### src/rtl/esp_uart_pkg.sv
// Shared types and constants for the ESP serial transmit path.
//   uart_state_e : bit-level UART framing states (IDLE, SCAN, START, DATA, STOP)
//   word_state_e : word-level sequencing states used by uart_word_tx
//   clks_per_bit : integer-truncated clock count per UART bit
package esp_uart_pkg;

  localparam int unsigned BYTE_BITS = 8;

  typedef enum logic [2:0] {
    IDLE,
    SCAN,
    START,
    DATA,
    STOP
  } uart_state_e;

  // SEND covers the whole START/DATA/STOP run of every byte in the word.
  typedef enum logic [1:0] {
    W_IDLE,
    W_SCAN,
    W_LAUNCH,
    W_SEND
  } word_state_e;

  function automatic int unsigned clks_per_bit(input int unsigned clk_freq,
                                               input int unsigned baud);
    return clk_freq / baud;
  endfunction

endpackage

### src/rtl/uart_byte_tx.sv
// 8N1 byte shifter: start bit, 8 data bits LSB first, one stop bit.
//   clk     : system clock, rising edge
//   rst     : asynchronous reset, active-low
//   start_i : byte_i is taken when idle, or on the final stop-bit clock
//             (the latter chains the next byte with no gap)
//   byte_i  : byte to send
//   done_o  : one-cycle pulse on the final clock of the stop bit
//   tx_o    : serial line, idle high, driven from a flop
module uart_byte_tx
  import esp_uart_pkg::*;
#(
  parameter int unsigned CLKS_PER_BIT = 868
) (
  input  logic                 clk,
  input  logic                 rst,
  input  logic                 start_i,
  input  logic [BYTE_BITS-1:0] byte_i,
  output logic                 done_o,
  output logic                 tx_o
);

  localparam int unsigned    CW        = (CLKS_PER_BIT > 1) ? $clog2(CLKS_PER_BIT) : 1;
  localparam logic [CW-1:0]  BAUD_LAST = CW'(CLKS_PER_BIT - 1);

  uart_state_e          st_q, st_d;
  logic [CW-1:0]        baud_q, baud_d;
  logic [2:0]           bit_q, bit_d;
  logic [BYTE_BITS-1:0] sh_q, sh_d;
  logic                 tx_q, tx_d;
  logic                 baud_last;

  assign baud_last = (baud_q == BAUD_LAST);
  assign tx_o      = tx_q;

  always_comb begin
    st_d   = st_q;
    baud_d = baud_last ? '0 : baud_q + CW'(1);
    bit_d  = bit_q;
    sh_d   = sh_q;
    done_o = 1'b0;
    unique case (st_q)
      IDLE: begin
        baud_d = '0;
        if (start_i) begin
          st_d  = START;
          sh_d  = byte_i;
          bit_d = '0;
        end
      end
      START: if (baud_last) st_d = DATA;
      DATA: begin
        if (baud_last) begin
          sh_d  = sh_q >> 1;
          bit_d = bit_q + 3'd1;
          if (bit_q == 3'd7) st_d = STOP;
        end
      end
      STOP: begin
        if (baud_last) begin
          done_o = 1'b1;
          if (start_i) begin
            st_d  = START;
            sh_d  = byte_i;
            bit_d = '0;
          end else begin
            st_d = IDLE;
          end
        end
      end
      default: st_d = IDLE;
    endcase
    // Line level follows the state being entered so the flop output lines up
    // with state boundaries; transitions only happen on baud wrap, which also
    // clears the baud counter on every state entry.
    unique case (st_d)
      START:   tx_d = 1'b0;
      DATA:    tx_d = sh_d[0];
      default: tx_d = 1'b1;
    endcase
  end

  always_ff @(posedge clk or negedge rst) begin
    if (!rst) begin
      st_q   <= IDLE;
      baud_q <= '0;
      bit_q  <= '0;
      sh_q   <= '0;
      tx_q   <= 1'b1;
    end else begin
      st_q   <= st_d;
      baud_q <= baud_d;
      bit_q  <= bit_d;
      sh_q   <= sh_d;
      tx_q   <= tx_d;
    end
  end

endmodule

### src/rtl/uart_word_tx.sv
// Serializes one word as 8N1 UART bytes, most-significant byte first,
// optionally dropping leading 0x00 bytes.
//   clk        : system clock, rising edge
//   rst        : asynchronous reset, active-low
//   tx_in_dat  : word to send (8*WORD_BYTES bits)
//   tx_in_val  : tx_in_dat valid
//   tx_out_rdy : word accepted on val & rdy at a rising edge
//   uart_tx    : serial line, idle high
//   busy       : high from accept until the final stop bit completes
module uart_word_tx
  import esp_uart_pkg::*;
#(
  parameter int unsigned CLK_FREQ   = 100_000_000,
  parameter int unsigned BAUD       = 115200,
  parameter int unsigned WORD_BYTES = 16,
  parameter int unsigned SKIP_ZEROS = 1
) (
  input  logic                            clk,
  input  logic                            rst,
  input  logic [BYTE_BITS*WORD_BYTES-1:0] tx_in_dat,
  input  logic                            tx_in_val,
  output logic                            tx_out_rdy,
  output logic                            uart_tx,
  output logic                            busy
);

  localparam int unsigned   CPB     = clks_per_bit(CLK_FREQ, BAUD);
  localparam int unsigned   WW      = BYTE_BITS * WORD_BYTES;
  localparam int unsigned   IW      = (WORD_BYTES > 1) ? $clog2(WORD_BYTES) : 1;
  localparam logic [IW-1:0] IDX_TOP = IW'(WORD_BYTES - 1);

  word_state_e          st_q, st_d;
  logic [WW-1:0]        word_q, word_d;
  logic [IW-1:0]        idx_q, idx_d;
  logic [IW-1:0]        sel;
  logic                 start;
  logic                 done;
  logic                 word_zero;
  logic [BYTE_BITS-1:0] byte_sel;

  assign word_zero  = (word_q == '0);
  assign byte_sel   = word_q[sel*BYTE_BITS +: BYTE_BITS];
  assign tx_out_rdy = (st_q == W_IDLE);
  assign busy       = (st_q != W_IDLE);

  always_comb begin
    st_d   = st_q;
    word_d = word_q;
    idx_d  = idx_q;
    sel    = idx_q;
    start  = 1'b0;
    unique case (st_q)
      W_IDLE: begin
        if (tx_in_val) begin
          st_d   = W_SCAN;
          word_d = tx_in_dat;
          idx_d  = IDX_TOP;
        end
      end
      W_SCAN: begin
        // Ascending loop: the highest nonzero byte is the last assignment.
        if (SKIP_ZEROS != 0) begin
          for (int unsigned i = 0; i < WORD_BYTES; i++) begin
            if (word_q[i*BYTE_BITS +: BYTE_BITS] != '0) idx_d = IW'(i);
          end
        end
        st_d = W_LAUNCH;
      end
      W_LAUNCH: begin
        if ((SKIP_ZEROS != 0) && word_zero) begin
          st_d = W_IDLE;
        end else begin
          start = 1'b1;
          st_d  = W_SEND;
        end
      end
      W_SEND: begin
        // The next byte is offered on the stop-bit's final clock so the
        // shifter chains straight into its start bit.
        if (done) begin
          if (idx_q == '0) begin
            st_d = W_IDLE;
          end else begin
            idx_d = idx_q - IW'(1);
            sel   = idx_q - IW'(1);
            start = 1'b1;
          end
        end
      end
      default: st_d = W_IDLE;
    endcase
  end

  always_ff @(posedge clk or negedge rst) begin
    if (!rst) begin
      st_q   <= W_IDLE;
      word_q <= '0;
      idx_q  <= '0;
    end else begin
      st_q   <= st_d;
      word_q <= word_d;
      idx_q  <= idx_d;
    end
  end

  uart_byte_tx #(
    .CLKS_PER_BIT(CPB)
  ) u_byte_tx (
    .clk    (clk),
    .rst    (rst),
    .start_i(start),
    .byte_i (byte_sel),
    .done_o (done),
    .tx_o   (uart_tx)
  );

endmodule

### config.mk
export PLATFORM = asap7
export DESIGN_NAME = uart_word_tx
export DESIGN_NICKNAME = d
export VERILOG_FILES = /design/src/rtl/esp_uart_pkg.sv /design/src/rtl/uart_byte_tx.sv /design/src/rtl/uart_word_tx.sv
export SDC_FILE = /design/constraint.sdc
export NUM_CORES = 1
export LEC_CHECK = 0
export BUFFER_PORTS_ARGS = -buffer_cell BUFx2_ASAP7_75t_R
export CORE_ASPECT_RATIO = 1.75
export CORE_MARGIN = 0.75
export CORE_UTILIZATION = 50
export CORNER = WC
export DETAILED_ROUTE_END_ITERATION = 8
export PLACE_DENSITY = 0.72
export SLEW_MARGIN = 20
export SYNTH_ARGS = -nofsm -noshare
export SYNTH_HDL_FRONTEND = slang
export SYNTH_SLANG_ARGS = --single-unit
### constraint.sdc
# times in ps, capacitances in fF
create_clock -name clk -period 1905 [get_ports clk]
set_input_delay 190.5 -clock clk [delete_from_list [all_inputs] [get_ports clk]]
set_output_delay 190.5 -clock clk [all_outputs]
set_load 2 [all_outputs]
==> qor.csv, run 1 <==
metric,value,unit
status,completed,
grt_max_degree,97,
rr_worst_depth,13,
crit_path_end_kind,flip-flop,
dp_hpwl,2300,µm
cpPeakStageDelay,127,ps
drive_gt1_share,23.3,%
rrSetupSlack,966,ps
cpMaxStageDelayCell,NAND2x2,
clock_latency,133,ps
drcViolationCount,0,
startpoint,u_byte_tx.baud_q[0]$_DFF_PN0_,
worstPathArrival,1059,ps
initial_core_util,50.7,%
cts_resized,0,
grt.overflow.total,0,
nets,1298,
area.growth.synth_to_final,17.8,%
worstReg2RegEnd,u_byte_tx.sh_q[3]$_DFFE_PN0P_,
final_area,152,µm²
seq_area_frac_synth,46.6,%
rsz0062_at_grt,false,
setup.worst_path.class,flip-flop to flip-flop,
leakage,1330,nW
io_buffers,133,
tns,0,ps
setup_viol,0,
critPathMaxFanout,31,
cts.sinks,159,
htreeDepth,4,
postPlaceCellArea,147,µm²
maxSlewHeadroom,21.9,%
postCtsSetupBuffers,0,
ios,134,
coreArea,255,µm²
ys_ff_latch,159,
cts.clk_slew.worst_paths,23,ps
num_vias,9499,
worstMarginPinSlew,250,ps
powerDensity,2770,nW/µm²
antennaDiodeCount,0,
cts_buffers,17,
die_area,311,µm²
start_kind,flip-flop,
ys_types,36,
max_freq,1070,MHz
period_share,49.3,%
wl_per_cell,2.25,µm
fp.dieH,22.8,µm
first_pass_iters,4,
crit_chain,OR2x2 > OR5x1 > OR5x1 > BUFx2 > NAND2x2 > BUFx2 > BUFx10 > BUFx10 > NAND2x1 > OA211x2 > OR3x1 > OA211x2 > AO21x1,
peakVddDrop,0.726,mV
drv_slew,0,
drtIter0Drc,252,
via_per_inst,7.12,
tritoncts,done,
ys.flop_type,DFFASRHQNx1,
finalCriticalPeriod,939,ps
hold_ws,74.1,ps
first_global_vias,8864,
yosysWarnings,1,
std_cell_rows,78,
wirelength,3000,µm
worstHoldPathType,primary input to async pin,
multi_input_comb_area,62.4,µm²
rr_startpoint,u_byte_tx.baud_q[0]$_DFF_PN0_,
cp.required,2026,ps
antenna_left,0,
die_w,13.7,µm
synthArstFlopShare,100,%
clockBufferDepth,2,
synthCells,904,
drv_cap,0,
ff_latch_area,60.3,µm²
hold_buffers,0,
netlist_area,129,µm²
grt_first_pass_wirelength,4600,µm
hold_viol,0,
fill_cells,1430,
postSynthAreaPerCell,0.143,µm²
gr-usage-all-layers,12.1,%
cts_root_buffer,BUFx4,
gp_congestion,0.611,
fin_skew,13.0,ps
==> per-layer routing <==
metal	part of all wire, %	wire [µm]	vias to the layer above	global-route usage [%]
M6	0	0	0	0
M5	4.0	119	0	4.09
M3	56	1670	610	27.6
M1	-	-	3542	-
M2	33	976	5234	24.4
M4	7.6	227	113	2.70
M7	0	0	-	0
==> worst max path at each step <==
stage          slack (ps)                             to
6_report              966  u_byte_tx.sh_q[3]$_DFFE_PN0P_
4_1_cts               957  u_byte_tx.sh_q[7]$_DFFE_PN0P_
3_5_place_dp          963  u_byte_tx.sh_q[7]$_DFFE_PN0P_
2_1_floorplan        1266  u_byte_tx.sh_q[4]$_DFFE_PN0P_
3_3_place_gp          973  u_byte_tx.sh_q[6]$_DFFE_PN0P_
5_1_grt               946  u_byte_tx.sh_q[1]$_DFFE_PN0P_
==> worst max-delay path, delay by kind of cell (launching register included) <==
kind	cells	cell delay (ps)
and+or+nand+nor	6	405
buffers and inverters	4	253
DFF	1	114
AOI/OAI and AO/OA	3	142
==> synthesized netlist by cell type, drive strengths merged (16+ instances only) <==
cell	number	area share (%)
AND2	42	2.8
AND3	44	3.0
AND4	31	2.4
AND5	16	1.4
AO21	176	12
AOI211	19	2.6
BUF	57	3.5
DFFASRHQN	159	47
INV	47	1.6
NAND2	63	4.3
NOR2	125	8.5
OA211	32	2.9
==> where the power goes <==
part | switching (W) | leakage (nW) | total (W) | internal [W]
clock network | 0.0000288 | 103 | 0.0000693 | 0.0000404
registers | 0.0000418 | 367 | 0.000169 | 0.000127
logic | 0.0000866 | 863 | 0.000184 | 0.0000963
==> kinds of logic after synthesis <==
| logic type | after synthesis | synth area share (%) |
|---|---|---|
| AND/OR/NAND/NOR | 356 | 25.1 |
| AO/OA/AOI/OAI | 282 | 22.9 |
| flip-flops | 159 | 46.6 |
| buffers and inverters | 104 | 5.10 |
| XOR/XNOR | 2 | 0.248 |
| other | 1 | 0.0338 |
==> final cells by class <==
| type | count | share of cell area, % |
|---|---|---|
| clock buffer | 24 | 3.02 |
| clock inverter | 6 | 0.364 |
| inverter | 47 | 1.36 |
| multi-input combinational | 640 | 40.9 |
| sequential | 159 | 39.6 |
| tap | 156 | 2.99 |
| tie | 159 | 4.57 |
| timing repair buffer | 143 | 7.19 |
==> flip-flops by register name, summed over array words and instances, names as in the netlist <==
| signal | count |
|---|---|
| u_byte_tx.sh_q | 8 |
| u_byte_tx.tx_o | 1 |
| u_byte_tx.bit_q | 3 |
| idx_q | 4 |
| u_byte_tx.st_q | 3 |
| u_byte_tx.baud_q | 10 |
| word_q | 128 |
| st_q | 2 |
==> through the flow <==
stage	setup WS [ps]	instances	power [W]	util, %
2_1_floorplan	1266	1062	0.000323	-
3_3_place_gp	973	1302	0.000349	57.6
3_5_place_dp	963	1302	0.000351	57.6
4_1_cts	957	1332	0.000420	59.6
5_1_grt	946	1334	0.000436	59.8
6_report	966	1334	0.000422	59.8
==> cell usage in the layout (no fill, tap or decap), types with 3 or more instances in the layout <==
master       netlist  layout
AOI211x1          19      19
AND3x1            44      44
OR3x1             15      15
AO221x1            7       7
AND5x1            16      16
TIEHIx1            1     159
AND2x2            42      42
OR2x2              8       8
BUFx2             48     136
AOI21x1            8       8
INVx1             46      46
NOR2x1           125     125
AND4x1            31      31
DFFASRHQNx1      159     159
OA211x2           32      32
NAND2x1           62      62
OR5x1              5       5
INVx3              0       3
AO21x1           176     176
AO22x1             3       3
OA21x2            12      12
OAI22x1            9       9
BUFx10             0      22
OR4x1              5       5
OAI21x1           12      12
Power figures use the tool's default switching activity.
==> inputs of run 2 (changes only) <==
- clock period: 1905 -> 915 ps (I/O delays scaled with it)
==> qor.csv, run 2 (synthesis results as in run 1) <==
metric,value,unit
status,completed,
postPlaceCellArea,147,µm²
fin_skew,7.48,ps
seqPwrFrac,40.2,%
gp_congestion,0.617,
area.growth.synth_to_final,24.4,%
grt_max_degree,77,
num_vias,10100,
grt_first_pass_wirelength,4730,µm
clockBufferDepth,2,
multi_input_comb_area,62.4,µm²
holdCritStartpoint,tx_in_dat[39],
antenna_left,0,
peakVddDrop,1.58,mV
drv_slew,0,
gr-usage-all-layers,12.5,%
min_path_cells,3,
first_pass_iters,4,
dp_hpwl,2310,µm
reg_top3,"word_q (128), u_byte_tx.baud_q (10), u_byte_tx.sh_q (8)",
cts.sinks,159,
io_buffers,133,
rr_worst_depth,9,
finalCriticalPeriod,761,ps
p_sw_share,37.6,%
cts_root_buffer,BUFx4,
drcViolationCount,0,
die_area,311,µm²
htreeDepth,4,
fill_cells,1429,
fin_util,63.1,%
rr_startpoint,u_byte_tx.baud_q[0]$_DFF_PN0_,
tritoncts,done,
cts.clk_slew.worst_paths,24,ps
setup.worst_path.class,flip-flop to flip-flop,
std_cell_rows,78,
start_kind,flip-flop,
final_common_cell,BUFx2,
worstPathArrival,878,ps
ios,134,
nets,1418,
ff_latch_area,60.3,µm²
wl_per_cell,2.13,µm
cpPeakStageDelay,115,ps
max_freq,1310,MHz
initial_core_util,50.7,%
power_frac_comb,43.9,%
clockPowerShare,15.9,%
largest_register_ff_count,128,
hold_viol,0,
drive_gt1_share,30.5,%
internal_power,0.000548,W
cts_buffers,17,
first_global_vias,9252,
leakage,1440,nW
fp.dieH,22.8,µm
crit_chain,OR2x2 > OR5x1 > OR5x1 > BUFx2 > AND2x2 > OA211x2 > OR3x1 > OA211x2 > AO21x1,
crit_path_end_kind,flip-flop,
critPathMaxFanout,29,
cts_resized,0,
worstMarginPinSlew,259,ps
tns,0,ps
final_area,161,µm²
maxSlewHeadroom,19.0,%
coreArea,255,µm²
via_per_inst,6.93,
setup_viol,0,
drv_cap,0,
regMostFlops,word_q,
clock_latency,128,ps
drtIter0Drc,263,
period_share,83.2,%
worstHoldPathType,primary input to flip-flop,
grt.overflow.total,0,
wirelength,3100,µm
whs_endpoint,word_q[39]$_DFFE_PN0P_,
power,0.000880,W
die_w,13.7,µm
rsz0062_at_grt,false,
cp.required,1031,ps
worstReg2RegEnd,u_byte_tx.sh_q[1]$_DFFE_PN0P_,
final_cell_mix,"256 x BUFx2, 176 x AO21x1, 159 x DFFASRHQNx1, 159 x TIEHIx1, 125 x NOR2x1",
cpMaxStageDelayCell,DFFASRHQNx1,
p_sw,0.000331,W
powerDensity,5470,nW/µm²
antennaDiodeCount,0,
rrSetupSlack,154,ps
-- run 2: per-stage QoR --
| stage | std cells | hold WS (ps) | worst slack (ps) |
|---|---|---|---|
| detailed placement | 1305 | 97.9 | 166 |
| global route | 1455 | 8.14 | 142 |
| floorplan | 1062 | 48.7 | 276 |
| finish | 1455 | 18.6 | 154 |
| global placement | 1305 | 96.5 | 174 |
| CTS | 1455 | 12.0 | 158 |
-- run 2: metal layers --
layer | routed length (µm) | track usage (%) | up-vias
M7 | 0 | 0 | -
M6 | 0 | 0 | 0
M5 | 95 | 3.56 | 0
M1 | - | - | 3783
M4 | 208 | 2.44 | 110
M3 | 1790 | 29.6 | 603
M2 | 997 | 24.8 | 5581
-- run 2: power groups by stage --
stage               logic [W]  registers (W)  clock network, W
floorplan            0.000344       0.000329                 0
global placement     0.000372       0.000355                 0
detailed placement   0.000375       0.000355                 0
CTS                  0.000383       0.000353          0.000142
global route         0.000403       0.000358          0.000147
finish               0.000386       0.000354          0.000140
-- run 2: how the worst max path moves through the flow --
stage	start	to	slack (ps)
2_1_floorplan	u_byte_tx.baud_q[0]$_DFF_PN0_	u_byte_tx.sh_q[4]$_DFFE_PN0P_	276
3_3_place_gp	u_byte_tx.baud_q[0]$_DFF_PN0_	u_byte_tx.sh_q[1]$_DFFE_PN0P_	174
3_5_place_dp	u_byte_tx.baud_q[0]$_DFF_PN0_	u_byte_tx.sh_q[1]$_DFFE_PN0P_	166
4_1_cts	u_byte_tx.baud_q[0]$_DFF_PN0_	u_byte_tx.sh_q[1]$_DFFE_PN0P_	158
5_1_grt	u_byte_tx.baud_q[0]$_DFF_PN0_	u_byte_tx.sh_q[1]$_DFFE_PN0P_	142
6_report	u_byte_tx.baud_q[0]$_DFF_PN0_	u_byte_tx.sh_q[1]$_DFFE_PN0P_	154
-- run 2: worst max-delay path: cells and delay by family (launching register included) --
family                 cells  cell delay, ps
AND/OR/NAND/NOR            5             381
AO/OA/AOI/OAI              3             158
flip-flops                 1             115
buffers and inverters      1              83
-- run 2: area by class of cell --
cell class | count | area share [%]
inverter | 47 | 1.29
clock inverter | 8 | 0.399
clock buffer | 23 | 2.72
multi-input combinational | 640 | 38.8
tap | 156 | 2.83
timing repair buffer | 263 | 12.2
tie | 159 | 4.32
sequential | 159 | 37.5
-- run 2: repair_timing --
action	4_1_cts	5_1_grt
endpoints found under the hold margin	175	0
setup buffers	0	0
hold buffers	119	0
==> inputs of run 3 (changes only) <==
- ABC_AREA: default -> 1
- clock period: 915 -> 710 ps (I/O delays scaled with it)
==> qor.csv, run 3 <==
metric,value,unit
status,"finished, violations left",
violations,negative hold slack,
first_pass_iters,4,
synthArstFlopShare,100,%
finalCriticalPeriod,649,ps
postSynthAreaPerCell,0.137,µm²
clockBufferDepth,2,
num_vias,10400,
grt.overflow.total,0,
via_per_inst,6.53,
grt_first_pass_wirelength,4980,µm
final_cell_mix,"271 x BUFx2, 260 x NOR2x1, 170 x AO21x1",
final_common_cell,BUFx2,
largest_register_ff_count,128,
synth_area_leaders,"DFFASRHQNx1 43%, NOR2x1 16%, AO21x1 11%",
leakage,2090,nW
drtIter0Drc,251,
yosysWarnings,1,
cts.clk_slew.worst_paths,20,ps
seq_area_frac_synth,43.0,%
multi_input_comb_area,72.0,µm²
std_cell_rows,81,
die_w,14.2,µm
initial_core_util,50.7,%
grtUsagem3,27.6,%
io_buffers,133,
hold_viol,1,
reg_top3,"word_q (128), u_byte_tx.baud_q (10), u_byte_tx.sh_q (8)",
synthCells,1023,
htreeDepth,4,
regMostFlops,word_q,
m2_usage,24.4,%
nets,1556,
wirelength,3180,µm
die_area,335,µm²
synth.top_cells.by_count,"260 x NOR2x1, 170 x AO21x1, 159 x DFFASRHQNx1",
postPlaceCellArea,158,µm²
cts_resized,0,
peakVddDrop,1.80,mV
drive_gt1_share,27.8,%
fin_cells,1599,
netlist_area,140,µm²
setup.worst_path.class,flip-flop to flip-flop,
setup_viol,0,
tns,0,ps
drv_cap,0,
cts_root_buffer,BUFx8,
worstMarginPinSlew,229,ps
ys.flop_type,DFFASRHQNx1,
ios,134,
ys_types,31,
ys_ff_latch,159,
yosysMostFrequentCell,NOR2x1,
gr-usage-all-layers,11.9,%
antenna_left,0,
wl_per_cell,1.99,µm
first_global_vias,10100,
worstPathArrival,750,ps
crit_path_end_kind,flip-flop,
ff_latch_area,60.3,µm²
busiest_layer,M3,
start_kind,flip-flop,
placedCellCount,1439,
tritoncts,done,
max_freq,1540,MHz
clock_latency,117,ps
final_area,175,µm²
rsz0062_at_grt,false,
coreArea,276,µm²
m4_usage,2.45,%
cts_buffers,17,
dp_slack,71.6,ps
maxSlewHeadroom,28.3,%
fin_skew,11.8,ps
area.growth.synth_to_final,24.7,%
powerDensity,2530,nW/µm²
dp_hpwl,2380,µm
synth_top_cell_by_area,DFFASRHQNx1,
postCtsSetupBuffers,0,
grt_max_degree,85,
critPathMaxFanout,18,
drv_slew,0,
worstHoldPathType,primary input to async pin,
yosysTopAreaCellShare,43.0,%
hold_ws,-1.23,ps
cp.required,811,ps
cts.sinks,159,
antennaDiodeCount,0,
fill_cells,1516,
period_share,91.4,%
fp.dieH,23.7,µm
setup_slack,60.8,ps
drcViolationCount,0,
power,0.000443,W
gp_congestion,0.593,
-- run 3: changes by cell type after synthesis, moves of 11 or more --
cell      change
OA211x2      -32
BUFx6f       +11
AOI211x1     -19
AND5x1       -11
NAND2x1      -25
OA21x2       +28
OAI21x1      +61
AND3x1       -23
BUFx2        -12
AND2x2       -20
AOI21x1      +37
NOR2x1      +135
-- run 3: what timing repair did --
action                                 CTS  global route
hold buffers                           129             0
setup endpoints to repair                0             0
endpoints found under the hold margin  203             0
-- run 3: layout make-up --
type,instances,area share (%)
well taps,162,2.70
repair buffers,281,12.1
clock inverters,7,0.367
clock buffers,24,3.58
inverters,61,1.59
flip-flops and latches,159,34.5
tie cells,159,3.98
multi-input cells,746,41.2
-- run 3: logic make-up after synthesis --
logic type,share of synthesized area [%]
xor gates and xnor gates,0.114
other,0.0312
DFF,43.0
buffers and inverters,5.65
and+or+nand+nor,27.3
AOI/OAI and AO/OA,24.0
-- run 3: worst paths after layout --
kind | startpoint | to | slack [ps] | cells after the start
max in group asynchronous | rst | word_q[46]$_DFFE_PN0P_ | 496 | 3
hold / removal | rst | word_q[124]$_DFFE_PN0P_ | -1 | 2
setup / recovery | u_byte_tx.baud_q[6]$_DFF_PN0_ | u_byte_tx.sh_q[2]$_DFFE_PN0P_ | 61 | 14
min in group clk | tx_in_dat[94] | word_q[94]$_DFFE_PN0P_ | 10 | 3
hold reg to reg | u_byte_tx.sh_q[5]$_DFFE_PN0P_ | u_byte_tx.sh_q[5]$_DFFE_PN0P_ | 92 | 1
setup reg to reg | u_byte_tx.baud_q[6]$_DFF_PN0_ | u_byte_tx.sh_q[2]$_DFFE_PN0P_ | 61 | 14
-- run 3: layer usage --
metal | routed length (µm) | vias up
M1 | - | 4066
M2 | 1090 | 5778
M3 | 1810 | 494
M4 | 189 | 101
M5 | 91 | 0
M6 | 0 | 0
M7 | 0 | -
-- run 3: metrics by stage --
stage | util, % | hold slack, ps
floorplan | - | 28.2
global placement | 57.3 | 89.2
detailed placement | 57.3 | 90.4
CTS | 63.2 | 6.14
global route | 63.2 | 4.02
finish | 63.2 | -1.23
-- run 3: power by group --
part	leakage, nW	internal [W]	switching [W]
registers	479	0.000175	0
logic	1470	0.0000146	0.0000138
clock network	144	0.000149	0.0000882
total	2090	0.000339	0.000102
-- run 3: critical path: stages, from the launching register on --
cell and delay [ps]:
DFFASRHQNx1 113, NOR2x1 48, NAND2x1 37, NOR3x1 54
NAND3x1 44, INVx1 23, OAI21x1 31, BUFx2 95
NOR2x1 43, OAI21x1 27, AOI21x1 23, OAI21x1 28
AOI21x1 22, OAI21x1 25, AOI21x1 16
